==> src/rtl/output_packet_streamer_pkg.sv <==
// Shared types and constants for the output packet streamer.
package output_packet_streamer_pkg;

    typedef enum logic [2:0] {
        S_IDLE  = 3'd0,
        S_HDR   = 3'd1,
        S_DATA  = 3'd2,
        S_DRAIN = 3'd3,
        S_DONE  = 3'd4
    } state_t;

    localparam int HDR_WORDS  = 6;
    localparam int BRAM_DEPTH = 512;
    localparam int NUM_BRAMS  = 8;
    localparam int SEL_W      = $clog2(NUM_BRAMS);
    localparam int ADDR_W     = $clog2(BRAM_DEPTH);

    localparam logic [15:0] MAGIC_NOTIFY = 16'hC0DE;
    localparam logic [15:0] MAGIC_DATA   = 16'hDA7A;

endpackage

==> src/rtl/output_packet_streamer_if.sv <==
// AXI-Stream style link from the streamer to the PS.
interface output_packet_streamer_if #(
    parameter int DW = 16
);
    logic [DW-1:0] tdata;
    logic          tvalid;
    logic          tlast;
    logic          tready;

    modport master (output tdata, output tvalid, output tlast, input tready);
    modport slave  (input tdata, input tvalid, input tlast, output tready);
endinterface

==> src/rtl/output_packet_streamer_fifo.sv <==
// Small synchronous FIFO buffering header and payload words ahead of the stream.
module sync_fifo_small #(
    parameter int DW    = 16,
    parameter int DEPTH = 4
) (
    input  logic                     clk,
    input  logic                     rst,
    input  logic                     push,
    input  logic [DW-1:0]            push_data,
    input  logic                     pop,
    output logic [DW-1:0]            head,
    output logic [$clog2(DEPTH):0]   count
);
    localparam int AW = $clog2(DEPTH);

    logic [DW-1:0] mem [DEPTH];
    logic [AW-1:0] wr_ptr;
    logic [AW-1:0] rd_ptr;

    // storage array, written on push; contents are don't-care until counted
    always_ff @(posedge clk) begin
        if (push) begin
            mem[wr_ptr] <= push_data;
        end
    end

    // pointers and occupancy; push and pop in one cycle leave count unchanged
    always_ff @(posedge clk) begin
        if (rst) begin
            wr_ptr <= '0;
            rd_ptr <= '0;
            count  <= '0;
        end else begin
            if (push) wr_ptr <= wr_ptr + 1'b1;
            if (pop)  rd_ptr <= rd_ptr + 1'b1;
            case ({push, pop})
                2'b10:   count <= count + 1'b1;
                2'b01:   count <= count - 1'b1;
                default: count <= count;
            endcase
        end
    end

    assign head = mem[rd_ptr];
endmodule

==> src/rtl/output_packet_streamer.sv <==
// Streams a 6-word header plus an optional multi-BRAM payload to the PS.
//
//   state   | meaning
//   --------+---------------------------------------------------------
//   IDLE    | waiting for send_header
//   HDR     | pushing latched header words 0..5 into the FIFO
//   DATA    | issuing BRAM reads, sel outer loop, addr inner loop
//   DRAIN   | all words queued; waiting for the tlast beat to transfer
//   DONE    | read_done pulse, back to IDLE next cycle
module output_packet_streamer
    import output_packet_streamer_pkg::*;
#(
    parameter int DW         = 16,
    parameter int FIFO_DEPTH = 4
) (
    input  logic              clk,
    input  logic              rst,
    input  logic [15:0]       header_word_0,
    input  logic [15:0]       header_word_1,
    input  logic [15:0]       header_word_2,
    input  logic [15:0]       header_word_3,
    input  logic [15:0]       header_word_4,
    input  logic [15:0]       header_word_5,
    input  logic              send_header,
    input  logic              trigger_read,
    input  logic [SEL_W-1:0]  rd_bram_start,
    input  logic [SEL_W-1:0]  rd_bram_end,
    input  logic [15:0]       rd_addr_count,
    output logic              bram_rd_en,
    output logic [SEL_W-1:0]  bram_rd_sel,
    output logic [ADDR_W-1:0] bram_rd_addr,
    input  logic [DW-1:0]     bram_rd_data,
    output_packet_streamer_if.master m_axis,
    output logic              read_done,
    output logic              busy,
    output logic              cmd_dropped,
    output logic              cfg_err
);
    localparam int CW = $clog2(FIFO_DEPTH) + 1;

    state_t            state;
    logic [15:0]       hdr_q [HDR_WORDS];
    logic [2:0]        hdr_idx;
    logic              payload_q;
    logic [SEL_W-1:0]  cur_sel;
    logic [SEL_W-1:0]  sel_end;
    logic [ADDR_W-1:0] cur_addr;
    logic [ADDR_W-1:0] addr_last;
    logic              in_flight;
    logic [15:0]       beat_cnt;
    logic [15:0]       last_beat;

    logic [CW-1:0]     fifo_count;
    logic [DW-1:0]     fifo_head;
    logic [CW-1:0]     occ;
    logic              hdr_push;
    logic              push;
    logic [DW-1:0]     push_data;
    logic              pop;
    logic              tvalid_int;
    logic              tlast_int;
    logic [15:0]       hdr_word;

    logic [ADDR_W:0]   cnt_clamped;
    logic              range_bad;
    logic              payload_ok;
    logic [SEL_W:0]    nsel;
    logic [15:0]       payload_beats;
    logic [15:0]       start_last_beat;

    // command decode evaluated on the start cycle only
    always_comb begin
        cnt_clamped     = (rd_addr_count > 16'(BRAM_DEPTH)) ? (ADDR_W+1)'(BRAM_DEPTH)
                                                           : rd_addr_count[ADDR_W:0];
        range_bad       = rd_bram_start > rd_bram_end;
        payload_ok      = trigger_read && (cnt_clamped != '0) && !range_bad;
        nsel            = {1'b0, rd_bram_end} - {1'b0, rd_bram_start} + (SEL_W+1)'(1);
        payload_beats   = 16'(nsel) * 16'(cnt_clamped);
        start_last_beat = 16'(HDR_WORDS - 1) + (payload_ok ? payload_beats : 16'd0);
    end

    // header word selected for the next HDR push
    always_comb begin
        hdr_word = '0;
        case (hdr_idx)
            3'd0:    hdr_word = hdr_q[0];
            3'd1:    hdr_word = hdr_q[1];
            3'd2:    hdr_word = hdr_q[2];
            3'd3:    hdr_word = hdr_q[3];
            3'd4:    hdr_word = hdr_q[4];
            3'd5:    hdr_word = hdr_q[5];
            default: hdr_word = '0;
        endcase
    end

    // a read may only issue if its returning word is guaranteed a FIFO slot
    assign occ        = fifo_count + CW'(in_flight);
    assign bram_rd_en = (state == S_DATA) && (occ < CW'(FIFO_DEPTH));
    assign bram_rd_sel  = cur_sel;
    assign bram_rd_addr = cur_addr;

    assign hdr_push  = (state == S_HDR) && (fifo_count < CW'(FIFO_DEPTH));
    assign push      = hdr_push || in_flight;
    assign push_data = in_flight ? bram_rd_data : DW'(hdr_word);

    assign tvalid_int    = (fifo_count != '0);
    assign tlast_int     = tvalid_int && (beat_cnt == last_beat);
    assign pop           = tvalid_int && m_axis.tready;
    assign m_axis.tvalid = tvalid_int;
    assign m_axis.tlast  = tlast_int;
    assign m_axis.tdata  = tvalid_int ? fifo_head : '0;

    sync_fifo_small #(
        .DW    (DW),
        .DEPTH (FIFO_DEPTH)
    ) u_fifo (
        .clk       (clk),
        .rst       (rst),
        .push      (push),
        .push_data (push_data),
        .pop       (pop),
        .head      (fifo_head),
        .count     (fifo_count)
    );

    // packet FSM, read sequencer and status pulses
    always_ff @(posedge clk) begin
        if (rst) begin
            state       <= S_IDLE;
            hdr_idx     <= '0;
            payload_q   <= 1'b0;
            cur_sel     <= '0;
            sel_end     <= '0;
            cur_addr    <= '0;
            addr_last   <= '0;
            in_flight   <= 1'b0;
            beat_cnt    <= '0;
            last_beat   <= '0;
            read_done   <= 1'b0;
            busy        <= 1'b0;
            cmd_dropped <= 1'b0;
            cfg_err     <= 1'b0;
            for (int i = 0; i < HDR_WORDS; i++) hdr_q[i] <= '0;
        end else begin
            read_done   <= 1'b0;
            cfg_err     <= 1'b0;
            cmd_dropped <= send_header && (state != S_IDLE);
            in_flight   <= bram_rd_en;
            if (pop) beat_cnt <= beat_cnt + 16'd1;

            case (state)
                S_IDLE: begin
                    if (send_header) begin
                        hdr_q[0]  <= header_word_0;
                        hdr_q[1]  <= header_word_1;
                        hdr_q[2]  <= header_word_2;
                        hdr_q[3]  <= header_word_3;
                        hdr_q[4]  <= header_word_4;
                        hdr_q[5]  <= header_word_5;
                        payload_q <= payload_ok;
                        cur_sel   <= rd_bram_start;
                        sel_end   <= rd_bram_end;
                        cur_addr  <= '0;
                        addr_last <= ADDR_W'(cnt_clamped - (ADDR_W+1)'(1));
                        last_beat <= start_last_beat;
                        beat_cnt  <= '0;
                        hdr_idx   <= '0;
                        cfg_err   <= range_bad;
                        busy      <= 1'b1;
                        state     <= S_HDR;
                    end
                end
                S_HDR: begin
                    if (hdr_push) begin
                        if (hdr_idx == 3'(HDR_WORDS - 1)) begin
                            state <= payload_q ? S_DATA : S_DRAIN;
                        end else begin
                            hdr_idx <= hdr_idx + 3'd1;
                        end
                    end
                end
                S_DATA: begin
                    if (bram_rd_en) begin
                        if (cur_addr == addr_last) begin
                            cur_addr <= '0;
                            if (cur_sel == sel_end) begin
                                state <= S_DRAIN;
                            end else begin
                                cur_sel <= cur_sel + 1'b1;
                            end
                        end else begin
                            cur_addr <= cur_addr + 1'b1;
                        end
                    end
                end
                S_DRAIN: begin
                    if (pop && tlast_int) begin
                        read_done <= 1'b1;
                        state     <= S_DONE;
                    end
                end
                S_DONE: begin
                    busy  <= 1'b0;
                    state <= S_IDLE;
                end
                default: begin
                    busy  <= 1'b0;
                    state <= S_IDLE;
                end
            endcase
        end
    end
endmodule

==> src/flat_wrapper.sv <==
// flat-port wrapper written by rule: the top's interface ports become plain ports
module output_packet_streamer_flat import output_packet_streamer_pkg::*;
#(
    parameter int DW         = 16,
    parameter int FIFO_DEPTH = 4
)
  (clk, rst, header_word_0, header_word_1, header_word_2, header_word_3, header_word_4, header_word_5, send_header, trigger_read, rd_bram_start, rd_bram_end, rd_addr_count, bram_rd_en, bram_rd_sel, bram_rd_addr, bram_rd_data, read_done, busy, cmd_dropped, cfg_err, m_axis_tdata, m_axis_tvalid, m_axis_tlast, m_axis_tready);
  output_packet_streamer_if #(.DW(DW)) m_axis_i ();
  input  logic clk;
  input  logic rst;
  input  logic [15:0] header_word_0;
  input  logic [15:0] header_word_1;
  input  logic [15:0] header_word_2;
  input  logic [15:0] header_word_3;
  input  logic [15:0] header_word_4;
  input  logic [15:0] header_word_5;
  input  logic send_header;
  input  logic trigger_read;
  input  logic [SEL_W-1:0] rd_bram_start;
  input  logic [SEL_W-1:0] rd_bram_end;
  input  logic [15:0] rd_addr_count;
  output logic bram_rd_en;
  output logic [SEL_W-1:0] bram_rd_sel;
  output logic [ADDR_W-1:0] bram_rd_addr;
  input  logic [DW-1:0] bram_rd_data;
  output logic read_done;
  output logic busy;
  output logic cmd_dropped;
  output logic cfg_err;
  output wire logic [$bits(m_axis_i.tdata)-1:0] m_axis_tdata;
  output wire logic [$bits(m_axis_i.tvalid)-1:0] m_axis_tvalid;
  output wire logic [$bits(m_axis_i.tlast)-1:0] m_axis_tlast;
  input wire logic [$bits(m_axis_i.tready)-1:0] m_axis_tready;
  assign m_axis_tdata = m_axis_i.tdata;
  assign m_axis_tvalid = m_axis_i.tvalid;
  assign m_axis_tlast = m_axis_i.tlast;
  assign m_axis_i.tready = m_axis_tready;
  output_packet_streamer #(.DW(DW), .FIFO_DEPTH(FIFO_DEPTH)) u_core (.clk(clk), .rst(rst), .header_word_0(header_word_0), .header_word_1(header_word_1), .header_word_2(header_word_2), .header_word_3(header_word_3), .header_word_4(header_word_4), .header_word_5(header_word_5), .send_header(send_header), .trigger_read(trigger_read), .rd_bram_start(rd_bram_start), .rd_bram_end(rd_bram_end), .rd_addr_count(rd_addr_count), .bram_rd_en(bram_rd_en), .bram_rd_sel(bram_rd_sel), .bram_rd_addr(bram_rd_addr), .bram_rd_data(bram_rd_data), .m_axis(m_axis_i), .read_done(read_done), .busy(busy), .cmd_dropped(cmd_dropped), .cfg_err(cfg_err));
endmodule
==> config.mk <==
export PLATFORM = asap7
export DESIGN_NAME = output_packet_streamer_flat
export DESIGN_NICKNAME = d
export VERILOG_FILES = /design/src/rtl/output_packet_streamer_pkg.sv /design/src/rtl/output_packet_streamer_if.sv /design/src/rtl/output_packet_streamer_fifo.sv /design/src/rtl/output_packet_streamer.sv /design/src/flat_wrapper.sv
export SDC_FILE = /design/constraint.sdc
export NUM_CORES = 1
export LEC_CHECK = 0
export BUFFER_PORTS_ARGS = -buffer_cell BUFx3_ASAP7_75t_R
export CAP_MARGIN = 0
export CORE_MARGIN = 3
export CORE_UTILIZATION = 45
export CORNER = TC
export CTS_CLUSTER_DIAMETER = 10
export DETAILED_ROUTE_END_ITERATION = 8
export PLACE_DENSITY = 0.74
export SYNTH_ARGS = -nofsm -noshare
export SYNTH_HDL_FRONTEND = slang
export SYNTH_HIERARCHICAL = 1
export SYNTH_MINIMUM_KEEP_SIZE = 0
export SYNTH_SLANG_ARGS = --single-unit
==> constraint.sdc <==
# times in ps, capacitances in fF
create_clock -name clk -period 1870 [get_ports clk]
set_input_delay 374 -clock clk [delete_from_list [all_inputs] [get_ports clk]]
set_output_delay 374 -clock clk [all_outputs]
set_load 5 [all_outputs]
==> results.yml, run 1 <==
grt:
  grt_usage: 0.0737
  grt_pass1_wl_mm: 6.76
  grt_max_degree: 118
  grt-ovfl-total: 0
  grt_pass1_vias: 12200
sta:
  min_period_over_period: 0.619
  fin_crit_ps: 1158
  tightest_slew_ps: 321
  setup_slack_ps: 712
  rsz0062_at_grt: "false"
  setup-tns-final_ps: 0
  hold-worst-slack_ps: 53.0
  finClkSkew_ps: 9.68
  finalSetupViolCount: 0
  slew_violations: 10
  hold_violations: 0
  slew_headroom: -0.00270
  fmax_mhz: 863
job:
  drv_cap: 0
detailed_routing:
  viasPerCell: 7.47
  m2Wirelength_mm: 1.69
  routed-wl-m4_um: 455
  route.vias.total: 13300
  drt_wl_total_mm: 4.49
  ant_nets: 0
  wl_per_cell_um: 2.53
  firstDrtPassIters: 5
  drc: 0
  wl_m3_mm: 2.00
  drtIter0Drc: 290
floorplan:
  std_cell_rows: 75
  dieArea_um2: 706
  die_w_um: 26.6
  io_pins: 174
  start_util: 0.458
  core_area_um2: 416
  die_h_um: 26.6
clock_tree:
  cts_setup_buffers: 0
  cts-buffers-inserted: 30
  hold_buffers: 0
  cts.path.max_buffers: 3
  cts.clk_slew.worst_paths_ps: 15
  clock_latency_ps: 106
  cts.htree.levels: 1
  cts_num_sinks: 234
  cts_resized: 0
  cts_tree: "done"
  cts_root_buf: "BUFx4"
setup_path:
  worstRegToRegCells: 14
  cp-start-kind: "primary input"
  critPathRequiredTime_ps: 1952
  path_class: "in -> reg"
  critPathCaptureType: "flip-flop"
  crit_fanout: 30
  r2r_slack_ps: 1235
  crit_arrival_ps: 1241
yosys:
  synth.avg_cell_area_um2: 0.128
  syn-instance-count: 1489
  synth-seq-cells: 234
  yosysSeqAreaShare: 0.358
  ys.flop_type: "DFFHQNx1"
  async_flop_share: 0
  syn-cell-area_um2: 190
  syn_nets: 1641
  yosysUniqueCellTypes: 44
  yosys_warnings: 34
finish:
  finalNetCount: 1764
  area_growth_pct: 10.3
  drive_gt1_frac: 0.325
  diodes: 0
  utilization: 0.506
status:
  outcome: "finished, violations left"
  violations: "slew limit"
pwr:
  power_leakage_nw: 195
  p_per_area_nw_per_um2: 2680
  irDropWorstVdd_mv: 1.30
  power_mw: 0.563
min_path:
  hold_class: "reg -> reg"
  whs_path_depth: 1
placement:
  gp_congestion: 0.580
  portBuffers: 173
  hpwl_mm: 3.41
  place_ws_ps: 621
==> worst max-delay path, stage by stage <==
cell and delay, ps:
BUFx3 22, OR5x1 67, OA31x2 49, NOR2x1 94
OA21x2 58, AND2x2 30, FAx1 39, INVx1 19
FAx1 177, INVx1 45, NAND2x1 16, MAJx2 32
MAJx2 29, AO21x1 24, NAND2x1 14, INVx1 15
AO21x1 25, NAND2x1 19, AND5x2 36, XNOR2x2 37
OAI22x1 14
==> registers in the layout (all words and copies together) (netlist names), 2 cells and up, named ones only <==
name	flops
u_core/u_fifo/rd_ptr	2
u_core/bram_rd_addr	9
u_core/beat_cnt	16
u_core/u_fifo/count	3
u_core/u_fifo/mem	64
u_core/sel_end	3
u_core/bram_rd_sel	3
u_core/hdr_idx	3
u_core/u_fifo/wr_ptr	2
u_core/state	3
u_core/last_beat	13
u_core/addr_last	9
u_core/hdr_q	96
==> cells in the mapped netlist, types with 10 or more instances <==
master | number | area, µm²
OR4x1 | 15 | 1.53
NAND2x1 | 65 | 5.69
OA222x2 | 11 | 1.92
OAI21x1 | 30 | 3.50
OR3x1 | 44 | 3.85
XOR2x2 | 28 | 4.49
AO22x1 | 97 | 12.7
DFFHQNx1 | 234 | 68.2
XNOR2x2 | 46 | 7.38
AO21x2 | 14 | 1.43
OR2x2 | 28 | 2.45
OA22x2 | 12 | 1.75
MAJx2 | 13 | 1.71
OA211x2 | 33 | 3.85
BUFx2 | 68 | 4.96
AND2x2 | 66 | 5.77
AO21x1 | 123 | 10.8
AND4x1 | 10 | 1.02
OAI22x1 | 26 | 3.79
FAx1 | 13 | 2.65
NOR2x1 | 99 | 8.66
AND3x1 | 81 | 7.09
INVx1 | 214 | 9.36
OA21x2 | 36 | 3.67
==> per-stage QoR <==
stage,instance area [µm²],std cells
floorplan,190,1489
global placement,203,1730
detailed placement,203,1730
CTS,210,1779
global route,210,1779
finish,210,1779
==> path summary, 6_finish.rpt <==
path,startpoint,endpoint
max,rd_addr_count[0],u_core/last_beat[10]
min,u_core/payload_q,u_core/payload_q
max reg2reg,u_core/u_fifo/count[2],u_core/beat_cnt[14]
min reg2reg,u_core/payload_q,u_core/payload_q
==> cell families after synthesis <==
logic type / Yosys count / share of synthesized area
AO/OA/AOI/OAI: 416 / 0.255
XOR/XNOR: 74 / 0.0623
adder cells (fa/ha/maj): 26 / 0.0229
buffers and inverters: 304 / 0.0906
flip-flops: 234 / 0.358
AND/OR/NAND/NOR: 435 / 0.211
==> power by group <==
group / internal (mW) / switching, mW
Clock: 0.0691 / 0.0538
Combinational: 0.0977 / 0.106
Sequential: 0.208 / 0.0275
Total: 0.375 / 0.188
==> final cells by class <==
type	instances	area, µm²
multi-input cells	951	105
fillers	2038	205
flip-flops and latches	234	68.2
repair buffers	179	15.7
clock buffers	46	6.87
clock inverters	3	0.525
well taps	150	4.37
inverters	216	9.48
==> layer usage <==
metal	part of all wire	GRT usage	vias up
M3	0.44	0.138	723
M6	0	0	0
M2	0.38	0.161	7108
M5	0.078	0.0360	0
M1	-	-	5295
M4	0.10	0.0257	160
M7	0	0	-
==> layout by cell type, fill, tap and decap left out, types with 10 or more instances in the layout <==
master / synthesis / layout
FAx1: 13 / 13
AND3x1: 81 / 81
NAND2x1: 65 / 65
AO21x1: 123 / 123
OR3x1: 44 / 44
OA21x2: 36 / 36
OR2x2: 28 / 28
AND2x2: 66 / 66
INVx1: 214 / 214
OA222x2: 11 / 11
BUFx3: 7 / 179
AND4x1: 10 / 10
OA211x2: 33 / 33
OAI21x1: 30 / 30
AO21x2: 14 / 14
BUFx2: 68 / 10
OR4x1: 15 / 15
MAJx2: 13 / 13
XNOR2x2: 46 / 46
NOR2x1: 99 / 99
XOR2x2: 28 / 28
AO22x1: 97 / 97
OAI22x1: 26 / 26
BUFx8: 0 / 27
DFFHQNx1: 234 / 233
OA22x2: 12 / 12
(Power assumes the default switching activity.)
==> run 2: changes to the inputs <==
- clock period: 1870 -> 1186 ps (I/O delays scaled with it)
==> run 2 against run 1 <==
Against the previous run:
- the flow now finishes without violations
- cell area is 0.20% lower
- wire length is 0.91% lower
- clock skew is 1.4 ps lower
- sequential share of layout area is 0.066 points higher
- hold slack better by 0.19 ps
- first-iteration DRC count is 7.2% higher
- final cell count stayed put
- via count is 0.54% higher
- clock power is 54% higher
- critical path depth is 3 higher
- power is 57% higher
- register-to-register slack worse by 680 ps
- largest power group unchanged
==> results.yml, run 2 (same netlist as run 1, synthesis figures left out) <==
sta:
  hold-worst-slack_ps: 53.2
  fin_crit_ps: 1000
  fmax_mhz: 1000
  setup_slack_ps: 186
  finClkSkew_ps: 8.32
  min_period_over_period: 0.843
  finalSetupViolCount: 0
  slew_violations: 0
  rsz0062_at_grt: "false"
  setup-tns-final_ps: 0
  tightest_slew_ps: 303
  slew_headroom: 0.0545
  hold_violations: 0
placement:
  hpwl_mm: 3.36
  gp_congestion: 0.576
  dp.cells: 1729
  place_ws_ps: 91.0
  portBuffers: 173
detailed_routing:
  wl_m3_mm: 1.97
  firstDrtPassIters: 4
  drtIter0Drc: 311
  m2Wirelength_mm: 1.64
  ant_nets: 0
  routed-wl-m4_um: 479
  drt_wl_total_mm: 4.45
  viasPerCell: 7.51
  wl_per_cell_um: 2.50
  drc: 0
  route.vias.total: 13400
clock_tree:
  cts_tree: "done"
  clock_latency_ps: 104
  cts.path.max_buffers: 3
  cts_root_buf: "BUFx4"
  cts.htree.levels: 1
  cts_num_sinks: 234
  cts_resized: 0
  cts_setup_buffers: 0
  cts-buffers-inserted: 29
  hold_buffers: 0
  cts.clk_slew.worst_paths_ps: 16
finish:
  largest_register_ff_count: 96
  final_cell_mix: "DFFHQNx1 (233), INVx1 (214), BUFx3 (178)"
  finalNonFillerCells: 1779
  layout_commonest_cell: "DFFHQNx1"
  top_regs: "u_core/hdr_q (96), u_core/u_fifo/mem (64), u_core/beat_cnt (16)"
  finalNetCount: 1762
  utilization: 0.505
  area_growth_pct: 10.1
  top_register: "u_core/hdr_q"
  drive_gt1_frac: 0.325
  diodes: 0
setup_path:
  worstReg2RegStart: "u_core/u_fifo/count[2]"
  startpoint: "rd_bram_end[1]"
  path_class: "in -> reg"
  critPathRequiredTime_ps: 1265
  crit_arrival_ps: 1079
  crit_fanout: 11
  critPathCaptureType: "flip-flop"
  worstRegToRegCells: 14
  cp-start-kind: "primary input"
min_path:
  whs_path_depth: 1
  holdCritStartpoint: "u_core/payload_q"
  hold_class: "reg -> reg"
pwr:
  irDropWorstVdd_mv: 1.62
  power_leakage_nw: 195
  p_per_area_nw_per_um2: 4210
grt:
  grt-ovfl-total: 0
  grt_pass1_vias: 12200
  grt_pass1_wl_mm: 6.64
  grt_usage: 0.0725
  grt_max_degree: 118
floorplan:
  die_w_um: 26.6
  std_cell_rows: 75
  start_util: 0.458
  io_pins: 174
  die_h_um: 26.6
  core_area_um2: 416
  dieArea_um2: 706
job:
  drv_cap: 0
status:
  outcome: "completed"
run 2: cell types whose count changed in the layout (fill, tap and decap cells not counted), sizes merged:
| cell | delta |
|---|---|
| INV | +1 |
| CKINVDC | -1 |
run 2: metal layers:
metal / vias up / track usage / share of wire
M7: - / 0 / 0
M2: 7166 / 0.157 / 0.37
M1: 5292 / - / -
M4: 148 / 0.0266 / 0.11
M5: 0 / 0.0375 / 0.080
M3: 752 / 0.135 / 0.44
M6: 0 / 0 / 0
run 2: worst paths after layout:
path | to | slack (ps)
setup / recovery | u_core/last_beat[10] | 186
hold / removal | u_core/payload_q | 53
setup reg to reg | u_core/beat_cnt[14] | 553
hold reg to reg | u_core/payload_q | 53
run 2: layout make-up:
class	count	area [µm²]
inverter	216	9.48
multi-input combinational	951	105
sequential	234	68.2
fill	2091	206
clock buffer	47	6.74
tap	150	4.37
timing repair buffer	178	15.6
clock inverter	3	0.321
run 2: critical path, cell delays in order:
cell	delay, ps
BUFx3	17
INVx1	16
NAND2x1	14
FAx1	79
INVx1	27
AND4x1	46
AND3x1	38
OA21x2	39
AND2x2	29
FAx1	40
INVx1	19
FAx1	166
INVx1	47
NAND2x1	16
MAJx2	33
MAJx2	29
AO21x1	24
NAND2x1	14
INVx1	15
AO21x1	25
NAND2x1	18
AND5x2	37
XNOR2x2	37
OAI22x1	14
run 2: power breakdown:
part	internal (mW)	total (mW)	switching, mW	leakage (nW)
Combinational	0.154	0.320	0.166	134
Clock	0.105	0.190	0.0853	9.16
Sequential	0.328	0.373	0.0448	52.1
run 2: per-stage QoR:
stage / total power [mW] / area [µm²]
2_1_floorplan: 0.654 / 190
3_3_place_gp: 0.699 / 203
3_5_place_dp: 0.701 / 203
4_1_cts: 0.887 / 210
5_1_grt: 0.913 / 210
6_report: 0.883 / 210
